===== src/rtl/passcode_comparator.sv =====
// Keypad passcode comparator: accepts up to DIGITS BCD key presses, either
// programming a new stored code (initialize = 1) or verifying the entry
// against the stored code (initialize = 0).
module passcode_comparator #(
  parameter int unsigned         DIGITS       = 6,
  parameter logic [4*DIGITS-1:0] DEFAULT_CODE = '0
) (
  input  logic              clk,
  input  logic              reset,
  input  logic [3:0]        bcd,
  input  logic              key_pressed,
  input  logic              clear,
  input  logic              initialize,
  output logic [2:0]        digit_count,
  output logic [DIGITS-1:0] cs,
  output logic [DIGITS-1:0] led,
  output logic              correct
);

  localparam int unsigned      CNT_W    = 3;
  localparam int unsigned      BCD_W    = 4;
  localparam logic [CNT_W-1:0] FULL_CNT = CNT_W'(DIGITS);
  localparam logic [CNT_W-1:0] LAST_CNT = CNT_W'(DIGITS - 1);
  localparam logic [BCD_W-1:0] MAX_BCD  = BCD_W'(9);

  logic              r_key_q;
  logic              r_init_q;
  logic              r_mismatch;
  logic              r_correct;
  logic [CNT_W-1:0]  r_count;
  logic [DIGITS-1:0] r_led;
  logic [BCD_W-1:0]  r_digit [DIGITS];

  logic              w_strobe;
  logic              w_init_edge;
  logic              w_abort;
  logic              w_accept;
  logic              w_mismatch_next;
  logic [BCD_W-1:0]  w_stored;

  // Press strobe, initialize-edge abort and the accept qualifier
  always_comb begin
    w_strobe    = key_pressed & ~r_key_q;
    w_init_edge = initialize ^ r_init_q;
    w_abort     = clear | w_init_edge;
    w_accept    = w_strobe & ~w_abort & ~reset & (bcd <= MAX_BCD) &
                  (r_count < FULL_CNT);
  end

  // Select the stored digit for the slot about to be entered
  always_comb begin
    w_stored = '0;
    for (int unsigned i = 0; i < DIGITS; i++) begin
      if (r_count == CNT_W'(i)) begin
        w_stored = r_digit[i];
      end
    end
    w_mismatch_next = r_mismatch | (bcd != w_stored);
  end

  // One-hot slot select, live only in the cycle of an accepted press
  always_comb begin
    cs = '0;
    for (int unsigned i = 0; i < DIGITS; i++) begin
      cs[i] = w_accept & (r_count == CNT_W'(i));
    end
  end

  // Entry state: edge-detect copies, counter, thermometer, match flags
  always_ff @(posedge clk) begin
    if (reset) begin
      r_key_q    <= 1'b0;
      r_init_q   <= 1'b0;
      r_count    <= '0;
      r_led      <= '0;
      r_mismatch <= 1'b0;
      r_correct  <= 1'b0;
    end else begin
      r_key_q  <= key_pressed;
      r_init_q <= initialize;
      if (w_abort) begin
        r_count    <= '0;
        r_led      <= '0;
        r_mismatch <= 1'b0;
        r_correct  <= 1'b0;
      end else if (w_accept) begin
        r_count <= r_count + CNT_W'(1);
        r_led   <= {r_led[DIGITS-2:0], 1'b1};
        if (initialize) begin
          r_correct <= 1'b0;
        end else begin
          r_mismatch <= w_mismatch_next;
          // The final digit's own comparison decides the result
          if (r_count == LAST_CNT && !w_mismatch_next) begin
            r_correct <= 1'b1;
          end
        end
      end
    end
  end

  // Stored code: reloaded on reset, rewritten slot by slot in initialize mode
  always_ff @(posedge clk) begin
    if (reset) begin
      for (int unsigned i = 0; i < DIGITS; i++) begin
        r_digit[i] <= DEFAULT_CODE[i*BCD_W +: BCD_W];
      end
    end else if (w_accept && initialize) begin
      for (int unsigned i = 0; i < DIGITS; i++) begin
        if (r_count == CNT_W'(i)) begin
          r_digit[i] <= bcd;
        end
      end
    end
  end

  assign digit_count = r_count;
  assign led         = r_led;
  assign correct     = r_correct;

endmodule


===== config.mk =====
export PLATFORM = asap7
export DESIGN_NAME = passcode_comparator
export DESIGN_NICKNAME = d
export VERILOG_FILES = /design/src/rtl/passcode_comparator.sv
export SDC_FILE = /design/constraint.sdc
export NUM_CORES = 1
export LEC_CHECK = 0
export ABC_CLOCK_PERIOD_IN_PS = 580
export BUFFER_PORTS_ARGS = -buffer_cell BUFx2_ASAP7_75t_R
export CAP_MARGIN = 20
export CORE_ASPECT_RATIO = 1.5
export CORE_MARGIN = 1.5
export CORE_UTILIZATION = 57
export CORNER = TC
export DETAILED_ROUTE_END_ITERATION = 8
export PLACE_DENSITY = 0.84
export SLEW_MARGIN = 20
export SYNTH_ARGS = -nofsm -noshare
export SYNTH_HDL_FRONTEND = slang
export SYNTH_SLANG_ARGS = --single-unit

===== constraint.sdc =====
# times in ps, capacitances in fF
create_clock -name clk -period 580 [get_ports clk]
set_clock_uncertainty 20 [all_clocks]
set_input_delay 0 -clock clk [delete_from_list [all_inputs] [get_ports clk]]
set_output_delay 0 -clock clk [all_outputs]
set_load 0.5 [all_outputs]

Word-level counts from Yosys, hierarchy flattened --
Memories as Yosys holds them, arrays and structs flattened. Index checks and enable logic that the tools add are counted.
Cells by class: bitwise operators 24, order comparisons 2, mux-type cells 40, reductions and logical operators 8, $add $sub $neg 1, equality and inequality tests 6
Operator list (count):
- $mux W4 | 12
- $mux W1 | 28
- $and A1 B1 Y1 | 11
- $or A1 B1 Y1 | 8
- $eq A3 B2 Y1 const B | 2
- $eq A3 B3 Y1 const B | 2
- $le A4 B4 Y1 const B | 1
- $ne A4 B4 Y1 | 1
- $not A1 Y1 | 4
- $reduce_and A2 Y1 | 2
- $add A3 B1 Y3 const B | 1
- $eq A3 B1 Y1 const B | 1
- $logic_not A3 Y1 | 1
- $lt A3 B3 Y1 const B | 1
- $logic_and A1 B1 Y1 | 2
- $reduce_bool A2 Y1 | 1
- $reduce_or A2 Y1 | 1
- $logic_not A1 Y1 | 1
- $xor A1 B1 Y1 | 1
Storage, ports and cells: output and inout port bits 16, memories 1, register bits after elaboration 13, RAM bits 24, input port bits 9
Memory list:
- r_digit | depth 6, bits a word 4, read ports 6, clocked after Yosys merged registers in 0, wr ports 6, line 32 | logic [BCD_W-1:0] r_digit [DIGITS];

Longest topological paths before layout --
Gate-level depths: netlist of the first run.
word-level depth 13, gate-level depth with buffers 8, gate-level depth less buffers 6

Worst setup path after synthesis of the first run --
No wires, ideal clock.
path type reg2reg, from register r_count[1] (netlist: digit_count[1]), to memory r_digit[2][3], arrival time 248.3 ps, clock period less this slack 286.4 ps, stages on the path, launching flop included 9, data required time 541.9 ps, buffers on the path 2, library setup time 18.1 ps, path slack 293.6 ps, path through DFFHQNx1 -> BUFx6f -> OA211x2 -> AND4x2 -> NAND2x1 -> OR3x1 -> BUFx3 -> OAI21x1 -> OA21x2
RTL lines:
- start: declaration | line 30 | logic [CNT_W-1:0] r_count;
- start signal: assignment | line 87 | r_count <= r_count + CNT_W'(1);
- end: declaration | line 32

==> flow_summary.html, run 1 <==
<table>
<tr><th>Metric</th><th>Value</th></tr>
<tr><th colspan="2">Run status</th></tr>
<tr><td>Status</td><td>finished, final reports clean</td></tr>
<tr><th colspan="2">Critical path</th></tr>
<tr><td>Worst-case reg-to-reg path depth</td><td>6</td></tr>
<tr><td>Top Family by Delay on Critical Path</td><td>simple AND/OR/NAND/NOR gates</td></tr>
<tr><td>Crit-path cells</td><td>OA211x2 -&gt; AND4x2 -&gt; AND4x1 -&gt; NOR3x1 -&gt; AO21x1 -&gt; BUFx2</td></tr>
<tr><td>Number of buffers and inverters on the critical path</td><td>1</td></tr>
<tr><td>Stages on the worst setup path</td><td>6</td></tr>
<tr><td>CP peak stage delay</td><td>112 ps</td></tr>
<tr><td>Crit-path slowest cell</td><td>DFFHQNx1_ASAP7_75t_R</td></tr>
<tr><td>Nature of the critical path startpoint</td><td>flop</td></tr>
<tr><td>Setup Crit Path Kind</td><td>flop to flop</td></tr>
<tr><td>Crit Path Max Fanout</td><td>25</td></tr>
<tr><td>Crit path required time</td><td>618 ps</td></tr>
<tr><td>Signal arrival time at the worst endpoint</td><td>447 ps</td></tr>
<tr><td>Crit end category</td><td>flop</td></tr>
<tr><th colspan="2">Floorplanning</th></tr>
<tr><td>Die Ht</td><td>11.9 um</td></tr>
<tr><td>Die X</td><td>8.94 um</td></tr>
<tr><td>Initial Utilization</td><td>0.593</td></tr>
<tr><td>Top Ports</td><td>25</td></tr>
<tr><td>Number of rows created at floorplan</td><td>32</td></tr>
<tr><td>Overall die area</td><td>106 um^2</td></tr>
<tr><td>Core box area</td><td>50.9 um^2</td></tr>
<tr><th colspan="2">Min path</th></tr>
<tr><td>Min-Delay Path Depth</td><td>5</td></tr>
<tr><td>Worst hold-check path type</td><td>input port to flop</td></tr>
<tr><th colspan="2">Place</th></tr>
<tr><td>Count of placed standard cells including taps</td><td>289</td></tr>
<tr><td>Count of buffers inserted at the top-level ports</td><td>24</td></tr>
<tr><td>Setup slack after placement</td><td>185 ps</td></tr>
<tr><td>Placer congestion estimate</td><td>0.490</td></tr>
<tr><td>Half-perimeter wire length after detailed placement</td><td>402 um</td></tr>
<tr><th colspan="2">Clock tree</th></tr>
<tr><td>TritonCTS Buffers</td><td>5</td></tr>
<tr><td>H-tree levels</td><td>2</td></tr>
<tr><td>Clock Tree Root</td><td>BUFx2_ASAP7_75t_R</td></tr>
<tr><td># Post-CTS Setup Buffers</td><td>0</td></tr>
<tr><td>CTS sink count</td><td>37</td></tr>
<tr><td>Clock tree from TritonCTS</td><td>done</td></tr>
<tr><td>Clock slew seen by the registers of the worst setup and hold paths</td><td>36 ps</td></tr>
<tr><td>Max Buffers Root-to-Sink</td><td>2</td></tr>
<tr><td>Clock latency at the later pin of the worst-skew pair</td><td>55 ps</td></tr>
<tr><th colspan="2">Synthesis</th></tr>
<tr><td>Flip-flop and latch count after synthesis</td><td>37</td></tr>
<tr><td>Ranking of synthesized cells by area</td><td>DFFHQNx1_ASAP7_75t_R (36%), NOR3x1_ASAP7_75t_R (8.5%), OAI21x1_ASAP7_75t_R (5.4%)</td></tr>
<tr><td>Top cell type's share of synthesized area</td><td>0.358</td></tr>
<tr><td>Syn_nets</td><td>231</td></tr>
<tr><td>Most frequently used flop master after synthesis</td><td>DFFHQNx1_ASAP7_75t_R</td></tr>
<tr><td>Cell accounting for the most synthesized area</td><td>DFFHQNx1_ASAP7_75t_R</td></tr>
<tr><td>Post-synthesis instance area</td><td>30.2 um^2</td></tr>
<tr><td>Ys async rst share</td><td>0</td></tr>
<tr><td>Ys Warns</td><td>1</td></tr>
<tr><td>Post-synthesis sequential area ratio</td><td>0.358</td></tr>
<tr><td>Avg Synthesized Cell Area</td><td>0.136 um^2</td></tr>
<tr><td>Count of cell types in the netlist</td><td>32</td></tr>
<tr><td>Number of cells produced by synthesis</td><td>222</td></tr>
<tr><th colspan="2">STA</th></tr>
<tr><td>Worst slew slack as a fraction of its limit</td><td>0.474</td></tr>
<tr><td>Max-slew violation count</td><td>0</td></tr>
<tr><td>Tmin final</td><td>409 ps</td></tr>
<tr><td>Portion of the clock cycle consumed by the worst path in the final layout</td><td>0.705</td></tr>
<tr><td>Final setup slack of the worst path</td><td>171 ps</td></tr>
<tr><td>Transition time of the tightest slew-check pin</td><td>168 ps</td></tr>
<tr><td>Final count of hold timing violations</td><td>0</td></tr>
<tr><td>F_max</td><td>2440 MHz</td></tr>
<tr><td>Unrepaired setup endpoints after global routing</td><td>no</td></tr>
<tr><td>Number of setup violations in the final report</td><td>0</td></tr>
<tr><td>Post-Route Setup TNS</td><td>0 ps</td></tr>
<tr><th colspan="2">Detailed routing</th></tr>
<tr><td>Number of detailed-route iterations in the first pass</td><td>2</td></tr>
<tr><td>Antenna Nets Post-Route</td><td>0</td></tr>
<tr><td>DRC violations left</td><td>0</td></tr>
<tr><td>Routed length per placed instance</td><td>1.83 um</td></tr>
<tr><td>Count of vias placed by the detailed router</td><td>2148</td></tr>
<tr><td>Vias per std cell</td><td>6.67</td></tr>
<tr><td>Sum of routed wire length over all layers</td><td>590 um</td></tr>
<tr><td>DRC violation total after the first TritonRoute iteration</td><td>54</td></tr>
<tr><th colspan="2">Cells and area</th></tr>
<tr><td>Final net count</td><td>266</td></tr>
<tr><td>Fraction of final layout cells sized beyond drive strength 1</td><td>0.430</td></tr>
<tr><td>Antenna diode instance count</td><td>0</td></tr>
<tr><td>Final core area utilization</td><td>0.666</td></tr>
<tr><td>Final standard cell count with taps included and fillers excluded</td><td>322</td></tr>
<tr><td>Number of inserted filler cells in the final layout</td><td>260</td></tr>
<tr><td>Area overhead of the layout relative to synthesis</td><td>12.3%</td></tr>
<tr><th colspan="2">Global routing</th></tr>
<tr><td>Maximum number of pins on one net before global-route repair</td><td>28</td></tr>
<tr><td>Global routing usage summed across all routing layers</td><td>0.0710</td></tr>
<tr><td>Vias in the first global route</td><td>2021</td></tr>
<tr><td>Total global routing overflow</td><td>0</td></tr>
<tr><td>First-pass GRT wire length</td><td>951 um</td></tr>
<tr><th colspan="2">Power</th></tr>
<tr><td>Post-layout total power</td><td>126 uW</td></tr>
<tr><td>P_leak</td><td>32.5 nW</td></tr>
<tr><td>Maximum VDD drop</td><td>0.00190 V</td></tr>
<tr><td>Power density over the cells</td><td>3710 nW/um^2</td></tr>
<tr><th colspan="2">Run</th></tr>
<tr><td>Maxcap violations</td><td>0</td></tr>
</table>
-- metrics by stage --
step,instance area (um^2),hold WS (ps)
5_1_grt,33.9,3.56
3_5_place_dp,31.4,4.56
2_1_floorplan,30.2,-14.0
3_3_place_gp,31.4,4.44
4_1_cts,33.9,4.31
6_report,33.9,4.33
-- cell families (layout without fill, tap and decap cells) --
group / after synthesis / in the layout / share of synthesized area
AND/OR/NAND/NOR: 82 / 82 / 0.301
AO/OA/AOI/OAI: 62 / 62 / 0.224
buffers and inverters: 39 / 75 / 0.106
flip-flops: 37 / 37 / 0.358
XOR/XNOR: 2 / 2 / 0.0106
-- flip-flops by register name (all words and copies together) (netlist names) --
register     count
r_digit         24
led              6
digit_count      3
correct          1
r_init_q         1
r_key_q          1
r_mismatch       1
-- final cells by class --
| cell class | instances | area [um^2] | share of cell area |
|---|---|---|---|
| multi-input combinational | 146 | 16.2 | 0.477 |
| sequential | 37 | 10.8 | 0.319 |
| timing repair buffer | 50 | 3.66 | 0.108 |
| tap | 64 | 1.87 | 0.0551 |
| inverter | 17 | 0.773 | 0.0228 |
| clock buffer | 7 | 0.554 | 0.0164 |
| clock inverter | 1 | 0.0729 | 0.00215 |
-- report_power, final --
group          switching [mW]  internal, mW  total, mW
combinational         0.00611       0.00465     0.0108
sequential           0.000297        0.0752     0.0755
clock                  0.0252        0.0143     0.0394
total                  0.0316        0.0942      0.126
-- cells in the mapped netlist, types with 5 or more instances --
| library cell | number |
|---|---|
| OA21x2_ASAP7_75t_R | 10 |
| BUFx2_ASAP7_75t_R | 9 |
| AND4x1_ASAP7_75t_R | 5 |
| OA211x2_ASAP7_75t_R | 9 |
| AO21x1_ASAP7_75t_R | 10 |
| OAI21x1_ASAP7_75t_R | 14 |
| AND3x1_ASAP7_75t_R | 9 |
| OR4x1_ASAP7_75t_R | 8 |
| AO21x2_ASAP7_75t_R | 12 |
| BUFx3_ASAP7_75t_R | 8 |
| NOR3x1_ASAP7_75t_R | 16 |
| INVx1_ASAP7_75t_R | 15 |
| AND2x2_ASAP7_75t_R | 9 |
| DFFHQNx1_ASAP7_75t_R | 37 |
| NAND2x1_ASAP7_75t_R | 14 |
| OR3x1_ASAP7_75t_R | 7 |
-- worst paths after layout --
kind                  startpoint       endpoint  slack [ps]
hold reg to reg    r_digit[2][1]  r_digit[2][1]          46
hold / removal        initialize       r_init_q           4
setup reg to reg  digit_count[1]  r_digit[4][0]         171
setup / recovery  digit_count[1]  r_digit[4][0]         171
-- what timing repair did --
item,in CTS,in global routing
gates resized for setup,0,0
endpoints found under the hold margin,32,0
endpoints found under the setup margin,0,0
hold buffers,25,0
-- layout by cell type, fill, tap and decap left out, drive strengths merged --
cell type	n
OR4	8
NOR3	16
OR2	3
OA21	10
AO21	22
AO221	2
AND2	10
INV	18
XNOR2	1
DFFHQN	37
AND3	12
XOR2	1
OR3	7
OAI21	14
AND4	6
BUF	57
AOI21	3
NAND2	14
NOR2	4
NAND3	1
AND5	1
OA211	9
AOI211	1
AO33	1
-- metal layers --
layer / GRT usage / share of wire / wire length, um
M3: 0.163 / 0.55 / 326
M6: 0 / 0 / 0
M4: 0.0192 / 0.069 / 41
M7: 0 / 0 / 0
M2: 0.135 / 0.34 / 200
M5: 0.0237 / 0.036 / 21
-- worst reg2reg max path, stage delays in order (launching register included) --
cell	delay, ps
DFFHQNx1_ASAP7_75t_R	112
OA211x2_ASAP7_75t_R	49
AND4x2_ASAP7_75t_R	78
AND4x1_ASAP7_75t_R	75
NOR3x1_ASAP7_75t_R	30
AO21x1_ASAP7_75t_R	28
BUFx2_ASAP7_75t_R	19
Note: power is estimated with default switching activity, not from simulation.
==> inputs of run 2 (changes only) <==
ABC_CLOCK_PERIOD_IN_PS = 414   (was 580)
clock period = 414 ps   (was 580 ps; I/O delays follow)
==> flow_summary.html, run 2 (synthesis gave the netlist of run 1 again) <==
<table>
<tr><th>Metric</th><th>Value</th></tr>
<tr><th colspan="2">Run status</th></tr>
<tr><td>Status</td><td>finished, final reports clean</td></tr>
<tr><th colspan="2">Floorplanning</th></tr>
<tr><td>Die X</td><td>8.94 um (unchanged)</td></tr>
<tr><td>Number of rows created at floorplan</td><td>32 (unchanged)</td></tr>
<tr><td>Top Ports</td><td>25 (unchanged)</td></tr>
<tr><td>Overall die area</td><td>106 um^2 (unchanged)</td></tr>
<tr><td>Die Ht</td><td>11.9 um (unchanged)</td></tr>
<tr><td>Initial Utilization</td><td>0.593 (unchanged)</td></tr>
<tr><td>Core box area</td><td>50.9 um^2 (unchanged)</td></tr>
<tr><th colspan="2">Critical path</th></tr>
<tr><td>Crit-path cells</td><td>XOR2x2 -&gt; AND4x2 -&gt; BUFx3 -&gt; AND4x1 -&gt; NOR3x1 -&gt; AO21x1 -&gt; BUFx2</td></tr>
<tr><td>Crit-path slowest cell</td><td>AND4x1_ASAP7_75t_R</td></tr>
<tr><td>Signal arrival time at the worst endpoint</td><td>383 ps (-63 ps)</td></tr>
<tr><td>Top Family by Delay on Critical Path</td><td>simple AND/OR/NAND/NOR gates</td></tr>
<tr><td>Crit end category</td><td>flop</td></tr>
<tr><td>Nature of the critical path startpoint</td><td>flop</td></tr>
<tr><td>Crit Path Max Fanout</td><td>22 (-12%)</td></tr>
<tr><td>CP peak stage delay</td><td>70 ps (-42 ps)</td></tr>
<tr><td>Number of buffers and inverters on the critical path</td><td>2 (+1)</td></tr>
<tr><td>Crit path required time</td><td>449 ps (-168 ps)</td></tr>
<tr><td>FF-to-FF setup slack</td><td>66 ps (-105 ps)</td></tr>
<tr><td>Setup Crit Path Kind</td><td>flop to flop</td></tr>
<tr><th colspan="2">STA</th></tr>
<tr><td>Tmin final</td><td>348 ps (-61.0 ps)</td></tr>
<tr><td>Portion of the clock cycle consumed by the worst path in the final layout</td><td>0.841 (+0.135)</td></tr>
<tr><td>Transition time of the tightest slew-check pin</td><td>122 ps (-46.0 ps)</td></tr>
<tr><td>Final count of hold timing violations</td><td>0 (unchanged)</td></tr>
<tr><td>Post-Route Hold Slack</td><td>2.68 ps (-1.65 ps)</td></tr>
<tr><td>Post-Route Setup TNS</td><td>0 ps (unchanged)</td></tr>
<tr><td>Max-slew violation count</td><td>0 (unchanged)</td></tr>
<tr><td>Unrepaired setup endpoints after global routing</td><td>no</td></tr>
<tr><td>Worst slew slack as a fraction of its limit</td><td>0.618 (+0.144)</td></tr>
<tr><td>F_max</td><td>2870 MHz (+18%)</td></tr>
<tr><td>Number of setup violations in the final report</td><td>0 (unchanged)</td></tr>
<tr><td>Final setup slack of the worst path</td><td>65.9 ps (-105 ps)</td></tr>
<tr><th colspan="2">Place</th></tr>
<tr><td>Half-perimeter wire length after detailed placement</td><td>401 um (-0.17%)</td></tr>
<tr><td>Cell Area, Placed</td><td>31.8 um^2 (+1.1%)</td></tr>
<tr><td>Placer congestion estimate</td><td>0.498 (+1.7%)</td></tr>
<tr><td>Count of buffers inserted at the top-level ports</td><td>24 (unchanged)</td></tr>
<tr><td>Setup slack after placement</td><td>85.1 ps (-99.4 ps)</td></tr>
<tr><th colspan="2">Clock tree</th></tr>
<tr><td>H-tree levels</td><td>2 (unchanged)</td></tr>
<tr><td>CTS sink count</td><td>37 (unchanged)</td></tr>
<tr><td>Clock slew seen by the registers of the worst setup and hold paths</td><td>34 ps (-2 ps)</td></tr>
<tr><td>Clock Tree Root</td><td>BUFx2_ASAP7_75t_R</td></tr>
<tr><td>Max Buffers Root-to-Sink</td><td>2 (unchanged)</td></tr>
<tr><td>Clock latency at the later pin of the worst-skew pair</td><td>54 ps (about the same)</td></tr>
<tr><td>TritonCTS Buffers</td><td>5 (unchanged)</td></tr>
<tr><td>Clock tree from TritonCTS</td><td>done</td></tr>
<tr><td># Post-CTS Setup Buffers</td><td>0 (unchanged)</td></tr>
<tr><th colspan="2">Cells and area</th></tr>
<tr><td>Biggest register</td><td>r_digit</td></tr>
<tr><td>Post-Layout Inst Area</td><td>34.5 um^2 (+1.9%)</td></tr>
<tr><td>Fraction of final layout cells sized beyond drive strength 1</td><td>0.445 (+0.0151)</td></tr>
<tr><td>Most common cell after layout, fill and taps aside</td><td>BUFx2_ASAP7_75t_R</td></tr>
<tr><td>Number of flip-flops in the largest register</td><td>24 (unchanged)</td></tr>
<tr><td>Area overhead of the layout relative to synthesis</td><td>14.5%</td></tr>
<tr><td>Leading cell types in the layout, fill and taps excluded</td><td>BUFx2_ASAP7_75t_R (57), DFFHQNx1_ASAP7_75t_R (37), NOR3x1_ASAP7_75t_R (16)</td></tr>
<tr><td>Antenna diode instance count</td><td>0 (unchanged)</td></tr>
<tr><td>Final net count</td><td>273 (+2.6%)</td></tr>
<tr><td>Number of inserted filler cells in the final layout</td><td>261 (+0.38%)</td></tr>
<tr><th colspan="2">Global routing</th></tr>
<tr><td>First-pass GRT wire length</td><td>933 um (-1.9%)</td></tr>
<tr><td>Vias in the first global route</td><td>2067 (+2.3%)</td></tr>
<tr><td>Total global routing overflow</td><td>0 (unchanged)</td></tr>
<tr><td>Global routing usage summed across all routing layers</td><td>0.0686 (-0.00242)</td></tr>
<tr><td>Maximum number of pins on one net before global-route repair</td><td>26 (-7.1%)</td></tr>
<tr><th colspan="2">Detailed routing</th></tr>
<tr><td>Total M3 wirelength after detailed routing</td><td>306 um (-6.1%)</td></tr>
<tr><td>Count of vias placed by the detailed router</td><td>2105 (-2.0%)</td></tr>
<tr><td>Antenna Nets Post-Route</td><td>0 (unchanged)</td></tr>
<tr><td>Amount of wire on M4 after detailed routing</td><td>39 um (-4.9%)</td></tr>
<tr><td>Post-route M2 wirelength</td><td>197 um (-1.5%)</td></tr>
<tr><td>Number of detailed-route iterations in the first pass</td><td>2 (unchanged)</td></tr>
<tr><td>Routed length per placed instance</td><td>1.71 um (-6.6%)</td></tr>
<tr><td>Sum of routed wire length over all layers</td><td>563 um (-4.6%)</td></tr>
<tr><td>DRC violation total after the first TritonRoute iteration</td><td>55 (+1.9%)</td></tr>
<tr><td>DRC violations left</td><td>0 (unchanged)</td></tr>
<tr><td>Vias per std cell</td><td>6.40 (-4.1%)</td></tr>
<tr><th colspan="2">Power</th></tr>
<tr><td>Power density over the cells</td><td>5290 nW/um^2 (+42%)</td></tr>
<tr><td>P_leak</td><td>33.6 nW (+3.4%)</td></tr>
<tr><td>Maximum VDD drop</td><td>0.00371 V (+95%)</td></tr>
<tr><td>Post-layout total power</td><td>183 uW (+45%)</td></tr>
<tr><th colspan="2">Min path</th></tr>
<tr><td>Worst hold-check path type</td><td>input port to flop</td></tr>
<tr><th colspan="2">Run</th></tr>
<tr><td>Maxcap violations</td><td>0 (unchanged)</td></tr>
</table>
-- run 2: worst min-delay path: cells and delay by family --
kind / cells / cell delay, ps
AND/OR/NAND/NOR: 1 / 19
buffers and inverters: 5 / 75
-- run 2: layout make-up --
type                    count  area, um^2  share of cell area
multi-input cells         146        16.2               0.468
flip-flops and latches     37        10.8               0.313
repair buffers             57        4.23               0.122
well taps                  64        1.87              0.0541
inverters                  17       0.773              0.0224
clock buffers               6       0.569              0.0165
clock inverters             2       0.146             0.00422
-- run 2: layer usage --
| metal | track usage | vias up | share of wire |
|---|---|---|---|
| M6 | 0 | 0 | 0 |
| M2 | 0.132 | 1136 | 0.35 |
| M5 | 0.0194 | 0 | 0.034 |
| M4 | 0.0204 | 19 | 0.069 |
| M1 | - | 856 | - |
| M3 | 0.157 | 94 | 0.54 |
| M7 | 0 | - | 0 |
-- run 2: stage by stage --
step            util  instances
2_1_floorplan      -        222
3_3_place_gp   0.625        293
3_5_place_dp   0.625        293
4_1_cts        0.679        329
5_1_grt        0.679        329
6_report       0.679        329
-- run 2: where the power goes --
group,switching [mW],internal [mW]
registers,0.000329,0.105
clock network,0.0367,0.0244
logic,0.00860,0.00711
-- run 2: final timing paths --
| kind | to | cells past startpoint | from |
|---|---|---|---|
| worst min register to register | r_digit[5][0] | 2 | r_digit[5][0] |
| worst max-delay path | r_digit[4][0] | 7 | r_init_q |
| worst max register to register | r_digit[4][0] | 7 | r_init_q |
| worst min-delay path | r_key_q | 6 | reset |
-- run 2: repair_timing --
action | CTS | global route
gates resized for setup | 0 | 0
endpoints found under the hold margin | 32 | 0
hold buffers | 28 | 0
==> inputs of run 3 (changes only) <==
ABC_AREA = 1   (was default)
ABC_CLOCK_PERIOD_IN_PS = 350   (was 414)
clock period = 350 ps   (was 414 ps; I/O delays follow)
==> flow_summary.html, run 3 <==
<table>
<tr><th>Metric</th><th>Value</th></tr>
<tr><th colspan="2">Run status</th></tr>
<tr><td>Status</td><td>finished, final reports clean</td></tr>
<tr><th colspan="2">STA</th></tr>
<tr><td>Max-slew violation count</td><td>0 (unchanged)</td></tr>
<tr><td>Final count of hold timing violations</td><td>0 (unchanged)</td></tr>
<tr><td>Transition time of the tightest slew-check pin</td><td>78.7 ps (-43.5 ps)</td></tr>
<tr><td>F_max</td><td>2950 MHz</td></tr>
<tr><td>Number of setup violations in the final report</td><td>0 (unchanged)</td></tr>
<tr><td>Unrepaired setup endpoints after global routing</td><td>no</td></tr>
<tr><td>Tmin final</td><td>339 ps</td></tr>
<tr><td>Post-Route Setup TNS</td><td>0 ps (unchanged)</td></tr>
<tr><td>Portion of the clock cycle consumed by the worst path in the final layout</td><td>0.967</td></tr>
<tr><td>Worst slew slack as a fraction of its limit</td><td>0.754 (+0.136)</td></tr>
<tr><th colspan="2">Global routing</th></tr>
<tr><td>Maximum number of pins on one net before global-route repair</td><td>19 (-27%)</td></tr>
<tr><td>First-pass GRT wire length</td><td>1030 um (+10%)</td></tr>
<tr><td>Global routing usage summed across all routing layers</td><td>0.0741 (+0.00548)</td></tr>
<tr><td>Total global routing overflow</td><td>0 (unchanged)</td></tr>
<tr><td>Vias in the first global route</td><td>2209 (+6.9%)</td></tr>
<tr><th colspan="2">Floorplanning</th></tr>
<tr><td>Top Ports</td><td>25 (unchanged)</td></tr>
<tr><td>Die Ht</td><td>12.2 um (+2.1%)</td></tr>
<tr><td>Number of rows created at floorplan</td><td>33 (+3.1%)</td></tr>
<tr><td>Core box area</td><td>53.9 um^2 (+6.0%)</td></tr>
<tr><td>Initial Utilization</td><td>0.592 (-0.00117)</td></tr>
<tr><td>Overall die area</td><td>111 um^2 (+4.0%)</td></tr>
<tr><td>Die X</td><td>9.11 um (+1.9%)</td></tr>
<tr><th colspan="2">Detailed routing</th></tr>
<tr><td>Routed length per placed instance</td><td>1.68 um (-1.7%)</td></tr>
<tr><td>DRC violations left</td><td>0 (unchanged)</td></tr>
<tr><td>Sum of routed wire length over all layers</td><td>621 um (+10%)</td></tr>
<tr><td>Antenna Nets Post-Route</td><td>0 (unchanged)</td></tr>
<tr><td>Number of detailed-route iterations in the first pass</td><td>2 (unchanged)</td></tr>
<tr><td>DRC violation total after the first TritonRoute iteration</td><td>14 (-75%)</td></tr>
<tr><td>Count of vias placed by the detailed router</td><td>2160 (+2.6%)</td></tr>
<tr><td>Vias per std cell</td><td>5.85 (-8.5%)</td></tr>
<tr><th colspan="2">Critical path</th></tr>
<tr><td>Crit-path cells</td><td>OA211x2 -&gt; NAND2x2 -&gt; NOR2x2 -&gt; AND2x2 -&gt; AND3x4 -&gt; BUFx2</td></tr>
<tr><td>Number of buffers and inverters on the critical path</td><td>1 (-1)</td></tr>
<tr><td>Crit Path Max Fanout</td><td>11 (-50%)</td></tr>
<tr><td>CP peak stage delay</td><td>83 ps (+13 ps)</td></tr>
<tr><td>Setup Crit Path Kind</td><td>flop to output pin</td></tr>
<tr><td>Crit-path slowest cell</td><td>DFFHQNx2_ASAP7_75t_R</td></tr>
<tr><td>Crit end category</td><td>output pin</td></tr>
<tr><td>Signal arrival time at the worst endpoint</td><td>319 ps (-65 ps)</td></tr>
<tr><td>Top Family by Delay on Critical Path</td><td>simple AND/OR/NAND/NOR gates</td></tr>
<tr><td>Crit path required time</td><td>330 ps (-119 ps)</td></tr>
<tr><td>Nature of the critical path startpoint</td><td>flop</td></tr>
<tr><th colspan="2">Clock tree</th></tr>
<tr><td>Clock latency at the later pin of the worst-skew pair</td><td>53 ps (about the same)</td></tr>
<tr><td>H-tree levels</td><td>2 (unchanged)</td></tr>
<tr><td>Max Buffers Root-to-Sink</td><td>2 (unchanged)</td></tr>
<tr><td>Clock Tree Root</td><td>BUFx2_ASAP7_75t_R</td></tr>
<tr><td>CTS sink count</td><td>37 (unchanged)</td></tr>
<tr><td>Clock slew seen by the registers of the worst setup and hold paths</td><td>33 ps (about the same)</td></tr>
<tr><td># Post-CTS Setup Buffers</td><td>0 (unchanged)</td></tr>
<tr><td>Clock tree from TritonCTS</td><td>done</td></tr>
<tr><td>TritonCTS Buffers</td><td>5 (unchanged)</td></tr>
<tr><th colspan="2">Cells and area</th></tr>
<tr><td>Multi-input combinational cell area</td><td>18.1 um^2 (+12%)</td></tr>
<tr><td>Storage cell area</td><td>10.8 um^2 (+0.14%)</td></tr>
<tr><td>Area overhead of the layout relative to synthesis</td><td>20.3%</td></tr>
<tr><td>Antenna diode instance count</td><td>0 (unchanged)</td></tr>
<tr><td>Most common cell after layout, fill and taps aside</td><td>BUFx2_ASAP7_75t_R</td></tr>
<tr><td>Fraction of final layout cells sized beyond drive strength 1</td><td>0.429 (-0.0162)</td></tr>
<tr><td>Biggest register</td><td>r_digit</td></tr>
<tr><td>Number of inserted filler cells in the final layout</td><td>280 (+7.3%)</td></tr>
<tr><td>Number of flip-flops in the largest register</td><td>24 (unchanged)</td></tr>
<tr><td>Leading cell types in the layout, fill and taps excluded</td><td>BUFx2_ASAP7_75t_R (62), INVx1_ASAP7_75t_R (43), DFFHQNx1_ASAP7_75t_R (36)</td></tr>
<tr><td>Final net count</td><td>311 (+14%)</td></tr>
<tr><td>Final core area utilization</td><td>0.712 (+0.0330)</td></tr>
<tr><th colspan="2">Run</th></tr>
<tr><td>Maxcap violations</td><td>0 (unchanged)</td></tr>
<tr><th colspan="2">Synthesis</th></tr>
<tr><td>Top cell type's share of synthesized area</td><td>0.338 (-0.0195)</td></tr>
<tr><td>Avg Synthesized Cell Area</td><td>0.132 um^2 (-2.6%)</td></tr>
<tr><td>Syn_nets</td><td>250 (+8.2%)</td></tr>
<tr><td>Most frequent cell after synthesis</td><td>INVx1_ASAP7_75t_R</td></tr>
<tr><td>Most frequently used flop master after synthesis</td><td>DFFHQNx1_ASAP7_75t_R</td></tr>
<tr><td>Flip-flop and latch count after synthesis</td><td>37 (unchanged)</td></tr>
<tr><td>Post-synthesis sequential area ratio</td><td>0.338 (-0.0195)</td></tr>
<tr><td>Count of cell types in the netlist</td><td>28 (-13%)</td></tr>
<tr><td>Ys Warns</td><td>1 (unchanged)</td></tr>
<tr><td>Cell accounting for the most synthesized area</td><td>DFFHQNx1_ASAP7_75t_R</td></tr>
<tr><td>Ranking of synthesized cells by area</td><td>DFFHQNx1_ASAP7_75t_R (34%), NOR2x1_ASAP7_75t_R (8.2%), AO22x2_ASAP7_75t_R (7.3%)</td></tr>
<tr><td>Post-synth top cells</td><td>INVx1_ASAP7_75t_R (43), DFFHQNx1_ASAP7_75t_R (37), NOR2x1_ASAP7_75t_R (30)</td></tr>
<tr><td>Number of cells produced by synthesis</td><td>241 (+8.6%)</td></tr>
<tr><td>Ys async rst share</td><td>0 (unchanged)</td></tr>
<tr><td>Post-synthesis instance area</td><td>31.9 um^2 (+5.8%)</td></tr>
<tr><th colspan="2">Place</th></tr>
<tr><td>Placer congestion estimate</td><td>0.509 (+2.3%)</td></tr>
<tr><td>Half-perimeter wire length after detailed placement</td><td>458 um (+14%)</td></tr>
<tr><td>Count of buffers inserted at the top-level ports</td><td>24 (unchanged)</td></tr>
<tr><th colspan="2">Power</th></tr>
<tr><td>Maximum VDD drop</td><td>0.00170 V (-54%)</td></tr>
<tr><td>P_leak</td><td>34.6 nW (+3.1%)</td></tr>
<tr><td>Power density over the cells</td><td>6040 nW/um^2 (+14%)</td></tr>
<tr><th colspan="2">Min path</th></tr>
<tr><td>Worst hold-check path type</td><td>input port to flop</td></tr>
</table>
run 3: changes by cell type in the layout (fill, tap and decap cells not counted), moves of 8 or more:
cell	previous run	this run
INVx1_ASAP7_75t_R	15	43
NOR2x1_ASAP7_75t_R	4	31
AO22x2_ASAP7_75t_R	0	16
AO21x2_ASAP7_75t_R	12	0
NAND3x1_ASAP7_75t_R	1	12
OAI21x1_ASAP7_75t_R	14	3
OA211x2_ASAP7_75t_R	9	1
run 3: metal layers:
metal	vias to the layer above	GRT usage	wire length [um]
M1	899	-	-
M2	1167	0.142	212
M3	83	0.172	347
M4	11	0.0169	45
M5	0	0.0227	15
M6	0	0	0
M7	-	0	0
run 3: cell families after synthesis:
| kind of cell | after synthesis | synth area share |
|---|---|---|
| buf+inv | 54 | 0.0956 |
| simple gates | 97 | 0.356 |
| flops | 37 | 0.338 |
| xor+xnor | 4 | 0.0201 |
| compound gates | 49 | 0.190 |
run 3: path summary, 6_finish.rpt:
| path | start | end | slack, ps | cells after the start |
|---|---|---|---|---|
| max | digit_count[1] | cs[3] | 11 | 6 |
| min | reset | r_key_q | 3 | 5 |
| max reg2reg | digit_count[0] | r_mismatch | 26 | 10 |
| min reg2reg | correct | correct | 31 | 1 |
run 3: final cells by class:
class | instances | share of cell area
tap | 66 | 0.0502
inverter | 47 | 0.0563
clock buffer | 8 | 0.0220
timing repair buffer | 60 | 0.117
multi-input combinational | 151 | 0.473
sequential | 37 | 0.282
run 3: metrics by stage:
step / instances / worst slack (ps) / instance area [um^2] / hold slack, ps / total power [mW]
2_1_floorplan: 241 / 61.2 / 31.9 / -17.7 / 0.144
3_3_place_gp: 328 / 33.4 / 35.1 / 2.06 / 0.149
3_5_place_dp: 328 / 28.9 / 35.1 / 2.77 / 0.149
4_1_cts: 369 / 10.3 / 38.4 / 0.384 / 0.231
5_1_grt: 369 / 0.682 / 38.4 / 1.80 / 0.236
6_report: 369 / 11.4 / 38.4 / 3.49 / 0.232
run 3: timing repair:
item	CTS	global route
hold endpoints to repair	29	0
endpoints found under the setup margin	1	0
hold buffers	32	0
gates resized for setup	1	0
run 3: where the power goes:
group / leakage, nW / switching, mW / internal, mW
combinational: 25.4 / 0.0128 / 0.0105
sequential: 8.16 / 0.000333 / 0.125
clock: 1.02 / 0.0421 / 0.0412
run 3: worst register-to-register path: cells and delay by family (launching register included):
| family | cells | stage delay [ps] |
|---|---|---|
| AND/OR/NAND/NOR | 8 | 182 |
| flip-flops | 1 | 86 |
| AO/OA/AOI/OAI | 2 | 24 |
